$ cat src/rtl/uart_rcv_cfg_if.sv
// Byte-side interface of the configurable UART receiver: baud setup,
// ready/clear handshake, received word and status flags.
interface uart_rcv_cfg_if #(
  parameter int DATA_BITS = 8,
  parameter int DIV_W     = 16
);
  logic [DIV_W-1:0]     baud_div;
  logic                 rx_rdy_clr;
  logic                 rx_rdy;
  logic [DATA_BITS-1:0] rx_data;
  logic                 parity_err;
  logic                 frame_err;
  logic                 overrun;

  modport master (
    output baud_div, rx_rdy_clr,
    input  rx_rdy, rx_data, parity_err, frame_err, overrun
  );

  modport slave (
    input  baud_div, rx_rdy_clr,
    output rx_rdy, rx_data, parity_err, frame_err, overrun
  );
endinterface

$ cat src/rtl/uart_rcv_cfg.sv
// Configurable asynchronous serial receiver: elaboration-time frame format,
// run-time baud divisor, 3-sample majority voting, false-start rejection,
// parity/framing/overrun status.
module uart_rcv_cfg #(
  parameter int DATA_BITS = 8,
  parameter int PARITY    = 0,
  parameter int DIV_W     = 16
) (
  input  logic           clk,
  input  logic           rst_n,
  input  logic           RX,
  uart_rcv_cfg_if.slave  bus
);

  localparam int   P   = (PARITY != 0) ? 1 : 0;
  localparam int   S   = 1 + DATA_BITS + P;
  localparam int   BW  = $clog2(S + 1);
  localparam logic ODD = (PARITY == 2);

  typedef enum logic [2:0] {IDLE, START, DATA, PAR, STOP} state_t;

  state_t               state;
  logic                 sync1, sync2, sync_prev;
  logic                 edge_det;
  logic [DIV_W-1:0]     div_q, cnt, half, div_eff;
  logic [BW-1:0]        bit_idx;
  logic                 v0, v1, vote, decide;
  logic [DATA_BITS-1:0] shreg;
  logic                 perr;

  assign edge_det = sync_prev & ~sync2;
  assign half     = div_q >> 1;
  assign decide   = (cnt == half + DIV_W'(1));
  assign vote     = (v0 & v1) | (v0 & sync2) | (v1 & sync2);
  assign div_eff  = (bus.baud_div < DIV_W'(8)) ? DIV_W'(8) : bus.baud_div;

  // Two-flop synchroniser plus one history flop for fall detection
  always_ff @(posedge clk or negedge rst_n) begin
    if (!rst_n) begin
      sync1     <= 1'b1;
      sync2     <= 1'b1;
      sync_prev <= 1'b1;
    end else begin
      sync1     <= RX;
      sync2     <= sync1;
      sync_prev <= sync2;
    end
  end

  // Frame FSM with baud/bit counters, vote capture and registered outputs
  always_ff @(posedge clk or negedge rst_n) begin
    if (!rst_n) begin
      state          <= IDLE;
      div_q          <= '0;
      cnt            <= '0;
      bit_idx        <= '0;
      v0             <= 1'b1;
      v1             <= 1'b1;
      shreg          <= '0;
      perr           <= 1'b0;
      bus.rx_rdy     <= 1'b0;
      bus.rx_data    <= '0;
      bus.parity_err <= 1'b0;
      bus.frame_err  <= 1'b0;
      bus.overrun    <= 1'b0;
    end else begin
      if (bus.rx_rdy_clr) begin
        bus.rx_rdy  <= 1'b0;
        bus.overrun <= 1'b0;
      end

      if (state != IDLE) begin
        if (cnt == div_q - DIV_W'(1)) begin
          cnt     <= '0;
          bit_idx <= bit_idx + BW'(1);
        end else begin
          cnt <= cnt + DIV_W'(1);
        end
        if (cnt == half - DIV_W'(1)) v0 <= sync2;
        if (cnt == half)             v1 <= sync2;
      end

      case (state)
        IDLE: begin
          if (edge_det) begin
            div_q   <= div_eff;
            cnt     <= '0;
            bit_idx <= '0;
            perr    <= 1'b0;
            state   <= START;
          end
        end
        START: begin
          if (decide) state <= vote ? IDLE : DATA;
        end
        DATA: begin
          if (decide) begin
            shreg <= {vote, shreg[DATA_BITS-1:1]};
            if (bit_idx == BW'(DATA_BITS)) state <= (P != 0) ? PAR : STOP;
          end
        end
        PAR: begin
          if (decide) begin
            perr  <= (^shreg) ^ vote ^ ODD;
            state <= STOP;
          end
        end
        STOP: begin
          if (decide) begin
            bus.rx_data    <= shreg;
            bus.parity_err <= perr;
            bus.frame_err  <= ~vote;
            bus.rx_rdy     <= 1'b1;
            // completion overrides a coincident clear; that clear still
            // drops any earlier overrun and this frame does not raise one
            bus.overrun    <= bus.rx_rdy_clr ? 1'b0 : (bus.overrun | bus.rx_rdy);
            state          <= IDLE;
          end
        end
        default: state <= IDLE;
      endcase
    end
  end

endmodule

$ cat src/flat_wrapper.sv
// flat-port wrapper written by rule: the top's interface ports become plain ports
module uart_rcv_cfg_flat 
#(
  parameter int DATA_BITS = 8,
  parameter int PARITY    = 0,
  parameter int DIV_W     = 16
)
  (clk, rst_n, RX, bus_baud_div, bus_rx_rdy_clr, bus_rx_rdy, bus_rx_data, bus_parity_err, bus_frame_err, bus_overrun);
  uart_rcv_cfg_if #(.DATA_BITS(DATA_BITS), .DIV_W(DIV_W)) bus_i ();
  input  logic clk;
  input  logic rst_n;
  input  logic RX;
  input wire logic [$bits(bus_i.baud_div)-1:0] bus_baud_div;
  input wire logic [$bits(bus_i.rx_rdy_clr)-1:0] bus_rx_rdy_clr;
  output wire logic [$bits(bus_i.rx_rdy)-1:0] bus_rx_rdy;
  output wire logic [$bits(bus_i.rx_data)-1:0] bus_rx_data;
  output wire logic [$bits(bus_i.parity_err)-1:0] bus_parity_err;
  output wire logic [$bits(bus_i.frame_err)-1:0] bus_frame_err;
  output wire logic [$bits(bus_i.overrun)-1:0] bus_overrun;
  assign bus_i.baud_div = bus_baud_div;
  assign bus_i.rx_rdy_clr = bus_rx_rdy_clr;
  assign bus_rx_rdy = bus_i.rx_rdy;
  assign bus_rx_data = bus_i.rx_data;
  assign bus_parity_err = bus_i.parity_err;
  assign bus_frame_err = bus_i.frame_err;
  assign bus_overrun = bus_i.overrun;
  uart_rcv_cfg #(.DATA_BITS(DATA_BITS), .PARITY(PARITY), .DIV_W(DIV_W)) u_core (.clk(clk), .rst_n(rst_n), .RX(RX), .bus(bus_i));
endmodule
$ cat config.mk
export PLATFORM = asap7
export DESIGN_NAME = uart_rcv_cfg_flat
export DESIGN_NICKNAME = d
export VERILOG_FILES = /design/src/rtl/uart_rcv_cfg_if.sv /design/src/rtl/uart_rcv_cfg.sv /design/src/flat_wrapper.sv
export SDC_FILE = /design/constraint.sdc
export NUM_CORES = 1
export LEC_CHECK = 0
export BUFFER_PORTS_ARGS = -buffer_cell BUFx2_ASAP7_75t_R
export CORE_AREA = 1 1 16.2 16.4
export CORNER = WC
export DETAILED_ROUTE_END_ITERATION = 7
export DIE_AREA = 0 0 17.2 17.4
export GPL_ROUTABILITY_DRIVEN = 0
export GPL_TIMING_DRIVEN = 0
export HOLD_SLACK_MARGIN = 6.0
export PLACE_DENSITY = 0.44
export SETUP_SLACK_MARGIN = 5.0
export SLEW_MARGIN = 20
export SYNTH_ARGS = -nofsm -noshare
export SYNTH_HDL_FRONTEND = slang
export SYNTH_SLANG_ARGS = --single-unit
export TNS_END_PERCENT = 10
$ cat constraint.sdc
# times in ps, capacitances in fF
create_clock -name clk -period 1670 [get_ports clk]
set_input_delay 334 -clock clk [delete_from_list [all_inputs] [get_ports clk]]
set_output_delay 334 -clock clk [all_outputs]
set_load 2 [all_outputs]
Word level (Yosys, flattened, before mapping)
Cells that the tools add are included.

Output and inout port bits: 12. Bits of input ports: 20. Memories: 0. Memory bits (writable): 0. Latch bits: 0. Logic and storage cells: 85. Memory bits (read-only): 0. Register bits after elaboration: 65.

Shift operators: 0. Divide/modulo/power cells: 0. Reduce and logical (&&, ||, !) cells: 11. $lt $le $gt $ge: 1. Muxes and demuxes: 27. Add/subtract/negate cells: 5. Bitwise operators: 10. Equal/unequal tests: 15. $mul: 0.

Operators by type and width (number): $mux 16 (5); $eq 16x16->1 (3); $mux 3 (6); $add 15x1->16 const B (1); $add 16x1->16 const B (1); $eq 16x15->1 (1); $lt 16x4->1 const B (1); $mux 4 (4); $sub 15x1->16 const B (1); $sub 16x1->16 const B (1); $pmux 3 s5 (1); $ne 2x1->1 const B (6); $reduce_and 2->1 (5); $mux 1 (9); $reduce_xor 8->1 (1); $eq 3x2->1 const B (2); $reduce_and 6->1 (1); $add 4x1->4 const B (1); $and 1x1->1 (4); $eq 4x4->1 const B (1); $eq 3x1->1 const B (1); $eq 3x3->1 const B (1); $logic_not 3->1 (1); $or 1x1->1 (3); 7 further kinds (8).

Logic depth before layout (Yosys ltp)
Gate-level depths: netlist of the first run.

Depth after elaboration: 6. Mapped depth: 12. Depth with buffers taken out: 8.

Worst setup path before layout of the first run
No wires, ideal clock.

Kind: flip-flop to flip-flop. From: register u_core.div_q[5]. To: register u_core.bit_idx[3]. Data arrival time: 630.1 ps. Period minus slack after synthesis: 664.1 ps. Library setup time: 33.9 ps. Cell stages (with the launch flop): 10. Buffers on the path: 1. Data required time: 1636.1 ps. Setup slack: 1005.9 ps. Path through: DFFASRHQNx1 AND5x1 BUFx3 AND3x1 XNOR2x2 OR4x1 OR5x1 OR5x1 XNOR2x2 AND2x2.

Longest elaborated chain between the ends: 6.

Ends and longest elaborated chain: start, declared (RTL line uart_rcv_cfg.sv:25) `logic [DIV_W-1:0] div_q, cnt, half, div_eff;`; start signal, assigned (RTL line uart_rcv_cfg.sv:86) `div_q <= div_eff;`; $sub 16x1->16 * (RTL line uart_rcv_cfg.sv:73) `if (cnt == div_q - DIV_W'(1)) begin`; $eq 16x16->1 * (RTL line uart_rcv_cfg.sv:73); $mux 4 * (RTL line uart_rcv_cfg.sv:73); $mux 4 * (RTL line uart_rcv_cfg.sv:72) `if (state != IDLE) begin`; $mux 4 (RTL line uart_rcv_cfg.sv:85) `if (edge_det) begin`; $mux 4 * (RTL line uart_rcv_cfg.sv:83) `case (state)`; end signal, assigned (RTL line uart_rcv_cfg.sv:75) `bit_idx <= bit_idx + BW'(1);`; end, declared (RTL line uart_rcv_cfg.sv:26) `logic [BW-1:0] bit_idx;`.

Every way passes the cells marked *; elsewhere a longest branch is shown, timed or not. A chain may end at the register's enable or synchronous reset.

Final worst setup path of the first run
Same ends and word-level chain as after synthesis.

==> flow_summary.json, run 1 <==
{
  "status": "finished clean",
  "hold_path_class": "reg2reg",
  "final-setup-viol-count": 0,
  "synth-main-ff-cell": "DFFASRHQNx1",
  "initial_core_util": 0.295,
  "root_buffer": "BUFx4",
  "postCtsHoldBufs": 0,
  "die_height_um": 17.4,
  "grt_pass1_vias": 4304,
  "clockBufferDepth": 2,
  "worst_pin_slew_ps": 116,
  "dp.cells": 707,
  "multi_input_area_um2": 37.9,
  "worst-setup-path-type": "reg2reg",
  "row_count": 56,
  "postCtsSetupBuffers": 0,
  "ios": 32,
  "yosysWarnings": 1,
  "hold_viol": 0,
  "drt_iter0_drc": 124,
  "clkSlewWorstSetupHoldPaths_ps": 39,
  "ir_worst_vdd_mv": 0.618,
  "grt_max_degree": 26,
  "routed_wl_um": 1530,
  "async_flop_share": 1.00,
  "grt_use_total": 0.0625,
  "worstSetupStartpointType": "register",
  "die_area_um2": 299,
  "layout_min_cycle_time_ps": 723,
  "register_area_um2": 24.6,
  "ys_top_cells_by_count": "65 x DFFASRHQNx1, 55 x INVx1, 49 x XNOR2x2, 38 x NAND2x1, 36 x AO21x1",
  "maxSlewHeadroom": 0.638,
  "numClockSinks": 65,
  "seq_area_frac_synth": 0.364,
  "layout.cells.non_filler": 723,
  "nets": 626,
  "syn_inst": 498,
  "cts_max_level": 3,
  "dr.pass1.iters": 4,
  "cts_repair_resize_count": 0,
  "max_freq_ghz": 1.38,
  "grt.overflow.total": 0,
  "synth_cell_types": 36,
  "wl_m2_um": 732,
  "crit_required_ps": 1737,
  "port_buffers": 31,
  "route.m3.wl_um": 676,
  "cts_tree": "done",
  "grt_first_pass_wirelength_um": 2350,
  "clk_latency_ps": 95,
  "cp_data_arrival_time_ps": 790,
  "cts_inserted_buffers": 9,
  "period_share": 0.433,
  "powerDensity_nw_per_um2": 2390,
  "via_per_inst": 6.70,
  "drv_cap": 0,
  "synth_top_cell_by_area": "DFFASRHQNx1",
  "yosys.area.top_type_share": 0.364,
  "slew_violations": 0,
  "avgRoutedWirePerCell_um": 2.11,
  "fillCellCount": 1158,
  "syn_area_um2": 67.7,
  "core-area_um2": 229,
  "route.m4.wl_um": 83,
  "num_vias": 4841,
  "diodes": 0,
  "synth_area_leaders": "DFFASRHQNx1 36%, XNOR2x2 12%, OA21x2 5.0%",
  "leakage_uw": 0.821,
  "worstPathMaxFanout": 10,
  "skew_ps": 6.43,
  "die_x_um": 17.2,
  "areaGrowthSynthToFinish_pct": 16.0,
  "syn_area_per_cell_um2": 0.136,
  "synth.most_common_cell": "DFFASRHQNx1",
  "layout-drive-gt1-share": 0.342,
  "drc_errors": 0,
  "rsz0062_at_grt": "false",
  "synth_seq_cells": 65,
  "tns_ps": 0,
  "ant_nets": 0,
  "dp_hpwl_um": 1170,
  "end_kind": "register"
}
-- flip-flops by register name, summed over array words and instances (netlist names) --
register	count
u_core.cnt	16
u_core.div_q	16
u_core.bus.rx_data	8
u_core.shreg	8
u_core.bit_idx	4
u_core.state	3
u_core.bus.frame_err	1
u_core.bus.overrun	1
u_core.bus.parity_err	1
u_core.bus.rx_rdy	1
u_core.perr	1
u_core.sync1	1
u_core.sync2	1
u_core.sync_prev	1
u_core.v0	1
u_core.v1	1
-- cell families (layout without fill, tap and decap cells) --
| family | after synthesis | after routing | share of synthesized area |
|---|---|---|---|
| buffers and inverters | 87 | 136 | 0.0756 |
| other | 1 | 65 | 0.000646 |
| AO/OA/AOI/OAI | 97 | 97 | 0.148 |
| adder cells (fa/ha/maj) | 2 | 2 | 0.00388 |
| flip-flops | 65 | 65 | 0.364 |
| XOR/XNOR | 62 | 62 | 0.147 |
| AND/OR/NAND/NOR | 184 | 184 | 0.260 |
-- worst paths after layout --
check,start,to,cells after the start,slack (ps)
max,u_core.div_q[5],u_core.bit_idx[3],9,947
min,u_core.sync1,u_core.sync2,1,64
max reg2reg,u_core.div_q[5],u_core.bit_idx[3],9,947
min reg2reg,u_core.sync1,u_core.sync2,1,64
max in group asynchronous,rst_n,u_core.v1,3,1254
min in group asynchronous,rst_n,u_core.cnt[10],1,246
-- final cells by class --
type / instances / area share
sequential: 65 / 0.314
tap: 112 / 0.0416
buffer: 32 / 0.0345
multi-input combinational: 345 / 0.482
clock buffer: 10 / 0.0143
inverter: 55 / 0.0306
timing repair buffer: 33 / 0.0362
clock inverter: 6 / 0.0102
tie: 65 / 0.0362
-- metrics by stage --
stage / setup slack, ps / instance area (um^2) / utilization / total power [uW] / hold slack, ps
2_1_floorplan: 1006 / 70.5 / - / 146 / 67.2
3_3_place_gp: 950 / 76.0 / 0.331 / 160 / 67.8
3_5_place_dp: 950 / 76.6 / 0.334 / 161 / 68.0
4_1_cts: 941 / 78.5 / 0.342 / 189 / 65.3
5_1_grt: 925 / 78.5 / 0.342 / 196 / 68.2
6_report: 947 / 78.5 / 0.342 / 188 / 63.6
-- report_power, final --
group          internal [uW]  switching, uW  total, uW
Sequential              37.6           7.64       45.4
Clock                   11.3           15.9       27.3
Combinational           59.5           55.0        115
-- metal layers --
| layer | up-vias | global-route usage | share of wire |
|---|---|---|---|
| M5 | 0 | 0.0164 | 0.022 |
| M3 | 184 | 0.110 | 0.44 |
| M4 | 28 | 0.0150 | 0.054 |
| M1 | 1845 | - | - |
| M2 | 2784 | 0.166 | 0.48 |
| M7 | - | 0 | 0 |
| M6 | 0 | 0 | 0 |
-- critical path, cell delays in order (launching register included) --
cell and delay (ps):
DFFASRHQNx1 132, AND5x1 80, BUFx3 46, AND3x1 58, XNOR2x2 62, OR4x1 61, OR5x1 99, OR5x1 81
XNOR2x2 46, AND2x2 27
-- placed cells by master, fill, tap and decap left out, types with 2 or more instances in the layout --
cell type and n:
OR2x2 8, BUFx3 3, AO22x1 4, AND5x1 8, OR3x1 23, BUFx2 56, AOI22x1 2, NAND2x1 38
INVx5 2, XNOR2x2 49, XOR2x2 12, AOI21x1 9, NOR2x1 12, OR5x1 8, OR4x1 14, AND3x1 30
AO21x1 36, INVx1 55, DFFASRHQNx1 65, TIEHIx1 65, BUFx6f 2, AND2x2 19, OAI21x1 7, MAJx2 2
AND4x1 17, BUFx4 10, OA21x2 33, OA211x2 2, NAND3x1 4
(Power assumes the default switching activity.)
==> run 2, diff against run 1 <==
clock period = 675 ps   (was 1670 ps; I/O delays follow)
==> flow_summary.json, run 2 (synthesized netlist as in run 1, its figures left out) <==
{
  "grt_first_pass_wirelength_um": 2400,
  "layout_setup_ws_ps": 15.3,
  "path_cells": "BUFx2 -> AND3x1 -> AND4x2 -> XNOR2x2 -> OR4x1 -> OR5x1 -> OR3x1 -> XOR2x2 -> AND2x2",
  "max_stage_delay_ps": 110,
  "final-setup-viol-count": 0,
  "switching_share": 0.415,
  "layout_min_cycle_time_ps": 660,
  "initial_core_util": 0.295,
  "postCtsHoldBufs": 0,
  "diodes": 0,
  "grt.overflow.total": 0,
  "skew_ps": 6.86,
  "avgRoutedWirePerCell_um": 2.10,
  "cts_tree": "done",
  "p_clk_frac": 0.139,
  "critPathBufInv": 1,
  "grt_use_total": 0.0639,
  "die_area_um2": 299,
  "port_buffers": 31,
  "mostFrequentLayoutCells": "71 x BUFx2, 65 x DFFASRHQNx1, 65 x TIEHIx1",
  "numClockSinks": 65,
  "num_vias": 5045,
  "dp.cells": 707,
  "worstPathMaxFanout": 10,
  "grt_max_degree": 26,
  "combPwrFrac": 0.637,
  "worst-setup-path-type": "reg2reg",
  "cts_inserted_buffers": 9,
  "worstSetupStartpointType": "register",
  "max_freq_ghz": 1.52,
  "core-area_um2": 229,
  "dpl_cell_area_um2": 76.6,
  "ant_nets": 0,
  "via_per_inst": 6.71,
  "clockBufferDepth": 2,
  "internal_power_uw": 284,
  "routed_wl_um": 1580,
  "nets": 655,
  "hold_viol": 0,
  "pwr-share-seq": 0.223,
  "layout-drive-gt1-share": 0.380,
  "layout.cells.non_filler": 752,
  "die_height_um": 17.4,
  "status": "finished clean",
  "critPathTopFamily": "simple AND/OR/NAND/NOR gates",
  "largestRegisters": "u_core.cnt (16), u_core.div_q (16)",
  "die_x_um": 17.2,
  "drc_errors": 0,
  "use_m4": 0.0149,
  "root_buffer": "BUFx4",
  "ios": 32,
  "layout_commonest_cell": "BUFx2",
  "powerDensity_nw_per_um2": 5950,
  "rsz0062_at_grt": "true",
  "register_area_um2": 24.6,
  "maxSlewHeadroom": 0.639,
  "clkSlewWorstSetupHoldPaths_ps": 40,
  "drt_iter0_drc": 133,
  "p_switching_uw": 202,
  "fin_area_um2": 81.8,
  "cts_max_level": 3,
  "crit_required_ps": 742,
  "end_kind": "register",
  "row_count": 56,
  "hold_path_class": "in2reg",
  "drv_cap": 0,
  "grt_pass1_vias": 4372,
  "m2_usage": 0.169,
  "cpMaxStageDelayCell": "DFFASRHQNx1",
  "top_usage_layer": "M2",
  "period_share": 0.977,
  "slew_violations": 0,
  "dp_hpwl_um": 1170,
  "leakage_uw": 0.896,
  "cp_data_arrival_time_ps": 726,
  "clk_latency_ps": 96,
  "ir_worst_vdd_mv": 1.55,
  "grtUsagem3": 0.114,
  "power.total_uw": 487,
  "areaGrowthSynthToFinish_pct": 20.9,
  "pre_cts_ws_ps": -44.7,
  "dr.pass1.iters": 2,
  "worst_pin_slew_ps": 115,
  "multi_input_area_um2": 38.4,
  "fillCellCount": 1161
}
-- run 2: layer usage --
layer,vias up,wire length (um)
M1,1903,-
M2,2904,754
M3,210,707
M4,28,85
M5,0,30
M6,0,0
M7,-,0
-- run 2: final timing paths --
| path | startpoint | to | slack (ps) | cells after the start |
|---|---|---|---|---|
| hold / removal | RX | u_core.sync1 | 33 | 1 |
| setup / recovery | u_core.div_q[2] | u_core.bit_idx[1] | 15 | 9 |
| min in group asynchronous | rst_n | u_core.cnt[10] | 47 | 1 |
| setup reg to reg | u_core.div_q[2] | u_core.bit_idx[1] | 15 | 9 |
| max in group asynchronous | rst_n | u_core.sync2 | 458 | 3 |
| hold reg to reg | u_core.sync1 | u_core.sync2 | 65 | 1 |
-- run 2: metrics by stage --
| step | hold slack, ps | TNS, ps | utilization |
|---|---|---|---|
| 2_1_floorplan | 67.2 | 0 | - |
| 3_3_place_gp | 67.8 | -488 | 0.331 |
| 3_5_place_dp | 68.0 | -466 | 0.334 |
| 4_1_cts | 29.1 | 0 | 0.348 |
| 5_1_grt | 22.8 | 0 | 0.357 |
| 6_report | 33.1 | 0 | 0.357 |
-- run 2: power by group through the flow --
| stage | Clock [uW] | Sequential, uW | Combinational (uW) |
|---|---|---|---|
| after floorplan | 0 | 110 | 250 |
| after global placement | 0 | 114 | 281 |
| after detailed placement | 0 | 114 | 283 |
| after CTS | 69.8 | 110 | 298 |
| after global routing | 73.1 | 110 | 323 |
| final | 67.7 | 109 | 310 |
-- run 2: worst register-to-register path, stage delays in order (launching register included) --
cell and delay (ps):
DFFASRHQNx1 110, BUFx2 64, AND3x1 49, AND4x2 64
XNOR2x2 59, OR4x1 51, OR5x1 86, OR3x1 66
XOR2x2 53, AND2x2 28
-- run 2: cell type report --
class / instances / share of cell area
Inverter: 55 / 0.0294
Tie cell: 65 / 0.0348
Buffer: 32 / 0.0367
Clock inverter: 6 / 0.00980
Sequential cell: 65 / 0.301
Multi-Input combinational cell: 345 / 0.469
Timing Repair Buffer: 62 / 0.0652
Clock buffer: 10 / 0.0137
Tap cell: 112 / 0.0399
-- run 2: what timing repair did --
item	4_1_cts	5_1_grt
gates resized for setup	9	12
cloned	0	1
setup buffers	13	15
setup endpoints to repair	29	30
pin swaps	6	12
==> run 3, diff against run 2 <==
==> constraint.sdc (replaced) <==
# times in ps, capacitances in fF
create_clock -name clk -period 675 [get_ports clk]
set_input_delay 101.25 -clock clk [delete_from_list [all_inputs] [get_ports clk]]
set_output_delay 101.25 -clock clk [all_outputs]
set_load 2 [all_outputs]
==> flow_summary.json, run 3 (synthesized netlist as in run 1, its figures left out) <==
{
  "grt_first_pass_wirelength_um": 2400,
  "powerDensity_nw_per_um2": 5940,
  "ir_worst_vdd_mv": 1.55,
  "layout_commonest_cell": "BUFx2",
  "dr.pass1.iters": 3,
  "worst_pin_slew_ps": 116,
  "core-area_um2": 229,
  "die_area_um2": 299,
  "r2r_cells": 9,
  "largestRegisters": "u_core.cnt (16), u_core.div_q (16)",
  "leakage_uw": 0.897,
  "layout-drive-gt1-share": 0.381,
  "final_util": 0.357,
  "max_freq_ghz": 1.52,
  "cp_data_arrival_time_ps": 727,
  "grt_pass1_vias": 4378,
  "skew_ps": 6.74,
  "status": "finished clean",
  "maxSlewHeadroom": 0.638,
  "ios": 32,
  "routed_wl_um": 1580,
  "mostFrequentLayoutCells": "72 x BUFx2, 65 x DFFASRHQNx1, 65 x TIEHIx1",
  "crit_required_ps": 742,
  "die_height_um": 17.4,
  "worstSetupStartpointType": "register",
  "worstPathMaxFanout": 10,
  "dp.cells": 707,
  "max_stage_delay_ps": 110,
  "nets": 656,
  "die_x_um": 17.2,
  "fillCellCount": 1159,
  "via_per_inst": 6.69,
  "layout.cells.non_filler": 753,
  "power.total_uw": 487,
  "worst-setup-path-type": "reg2reg",
  "timing.hold.ws_ps": 12.9,
  "hold_path_class": "in2async",
  "end_kind": "register",
  "period_share": 0.977,
  "dp_hpwl_um": 1170,
  "drv_cap": 0,
  "cts_max_level": 3,
  "drc_errors": 0,
  "hold_viol": 0,
  "grt.overflow.total": 0,
  "cts_tree": "done",
  "grt_use_total": 0.0639,
  "areaGrowthSynthToFinish_pct": 21.0,
  "path_cells": "BUFx2 -> AND3x1 -> AND4x2 -> XNOR2x2 -> OR4x1 -> OR5x1 -> OR3x1 -> XOR2x2 -> AND2x2",
  "final-setup-viol-count": 0,
  "numClockSinks": 65,
  "cpMaxStageDelayCell": "DFFASRHQNx1",
  "clk_latency_ps": 96,
  "root_buffer": "BUFx4",
  "clkSlewWorstSetupHoldPaths_ps": 38,
  "diodes": 0,
  "row_count": 56,
  "drt_iter0_drc": 134,
  "slew_violations": 0,
  "grt_max_degree": 26,
  "avgRoutedWirePerCell_um": 2.09,
  "port_buffers": 31,
  "rsz0062_at_grt": "true",
  "num_vias": 5036,
  "initial_core_util": 0.295,
  "cts_inserted_buffers": 9,
  "ant_nets": 0,
  "clockBufferDepth": 2,
  "layout_min_cycle_time_ps": 660
}
==> run 3: cell types whose count changed in the layout (fill, tap and decap cells not counted), sizes merged <==
cell and change:
BUF +1
==> run 3: power breakdown <==
group | total (uW) | leakage [uW] | internal [uW] | switching, uW
clock | 67.8 | 0.0291 | 28.0 | 39.7
combinational | 310 | 0.735 | 163 | 147
sequential | 109 | 0.133 | 93.0 | 15.5
total | 487 | 0.897 | 284 | 202
==> run 3: metal layers <==
layer  routed length, um  vias up  GRT usage
M7                     0        -          0
M6                     0        0          0
M5                    30        0     0.0156
M4                    83       28     0.0149
M3                   706      203      0.114
M2                   755     2900      0.169
M1                     -     1905          -
==> run 3: timing repair <==
item / in CTS / in global routing
hold endpoints to repair: 1 / 0
gates resized for setup: 9 / 12
hold buffers: 1 / 0
pin swaps: 6 / 12
setup buffers: 13 / 15
gates cloned: 0 / 1
endpoints found under the setup margin: 29 / 30
==> run 3: final timing paths <==
kind / from / to / slack, ps
setup / recovery: u_core.div_q[2] / u_core.bit_idx[1] / 15
setup reg to reg: u_core.div_q[2] / u_core.bit_idx[1] / 15
hold reg to reg: u_core.sync1 / u_core.sync2 / 65
max in group asynchronous: rst_n / u_core.sync2 / 491
min in group clk: bus_rx_rdy_clr / u_core.bus.rx_rdy / 14
hold / removal: rst_n / u_core.cnt[10] / 13
==> run 3: critical path: cells and delay by family, from the launching register on <==
| kind | cells | cell delay, ps |
|---|---|---|
| flops | 1 | 110 |
| simple gates | 6 | 343 |
| buf+inv | 1 | 64 |
| xor+xnor | 2 | 112 |
==> run 3: final cells by class <==
cell class	instances	area (um^2)	share of cell area
clock buffers	10	1.12	0.0137
flip-flops and latches	65	24.6	0.301
multi-input cells	345	38.4	0.469
well taps	112	3.27	0.0399
plain buffers	32	3.00	0.0367
tie cells	65	2.84	0.0347
inverters	55	2.41	0.0294
clock inverters	6	0.802	0.00980
repair buffers	63	5.41	0.0661
==> run 3: stage by stage <==
stage,TNS [ps],instance area [um^2],setup WS [ps]
final,0,81.9,15.4
after global routing,0,81.9,0.864
after CTS,0,79.9,5.00
after floorplan,0,70.5,10.9
after detailed placement,-466,76.6,-44.7
after global placement,-488,76.0,-44.6
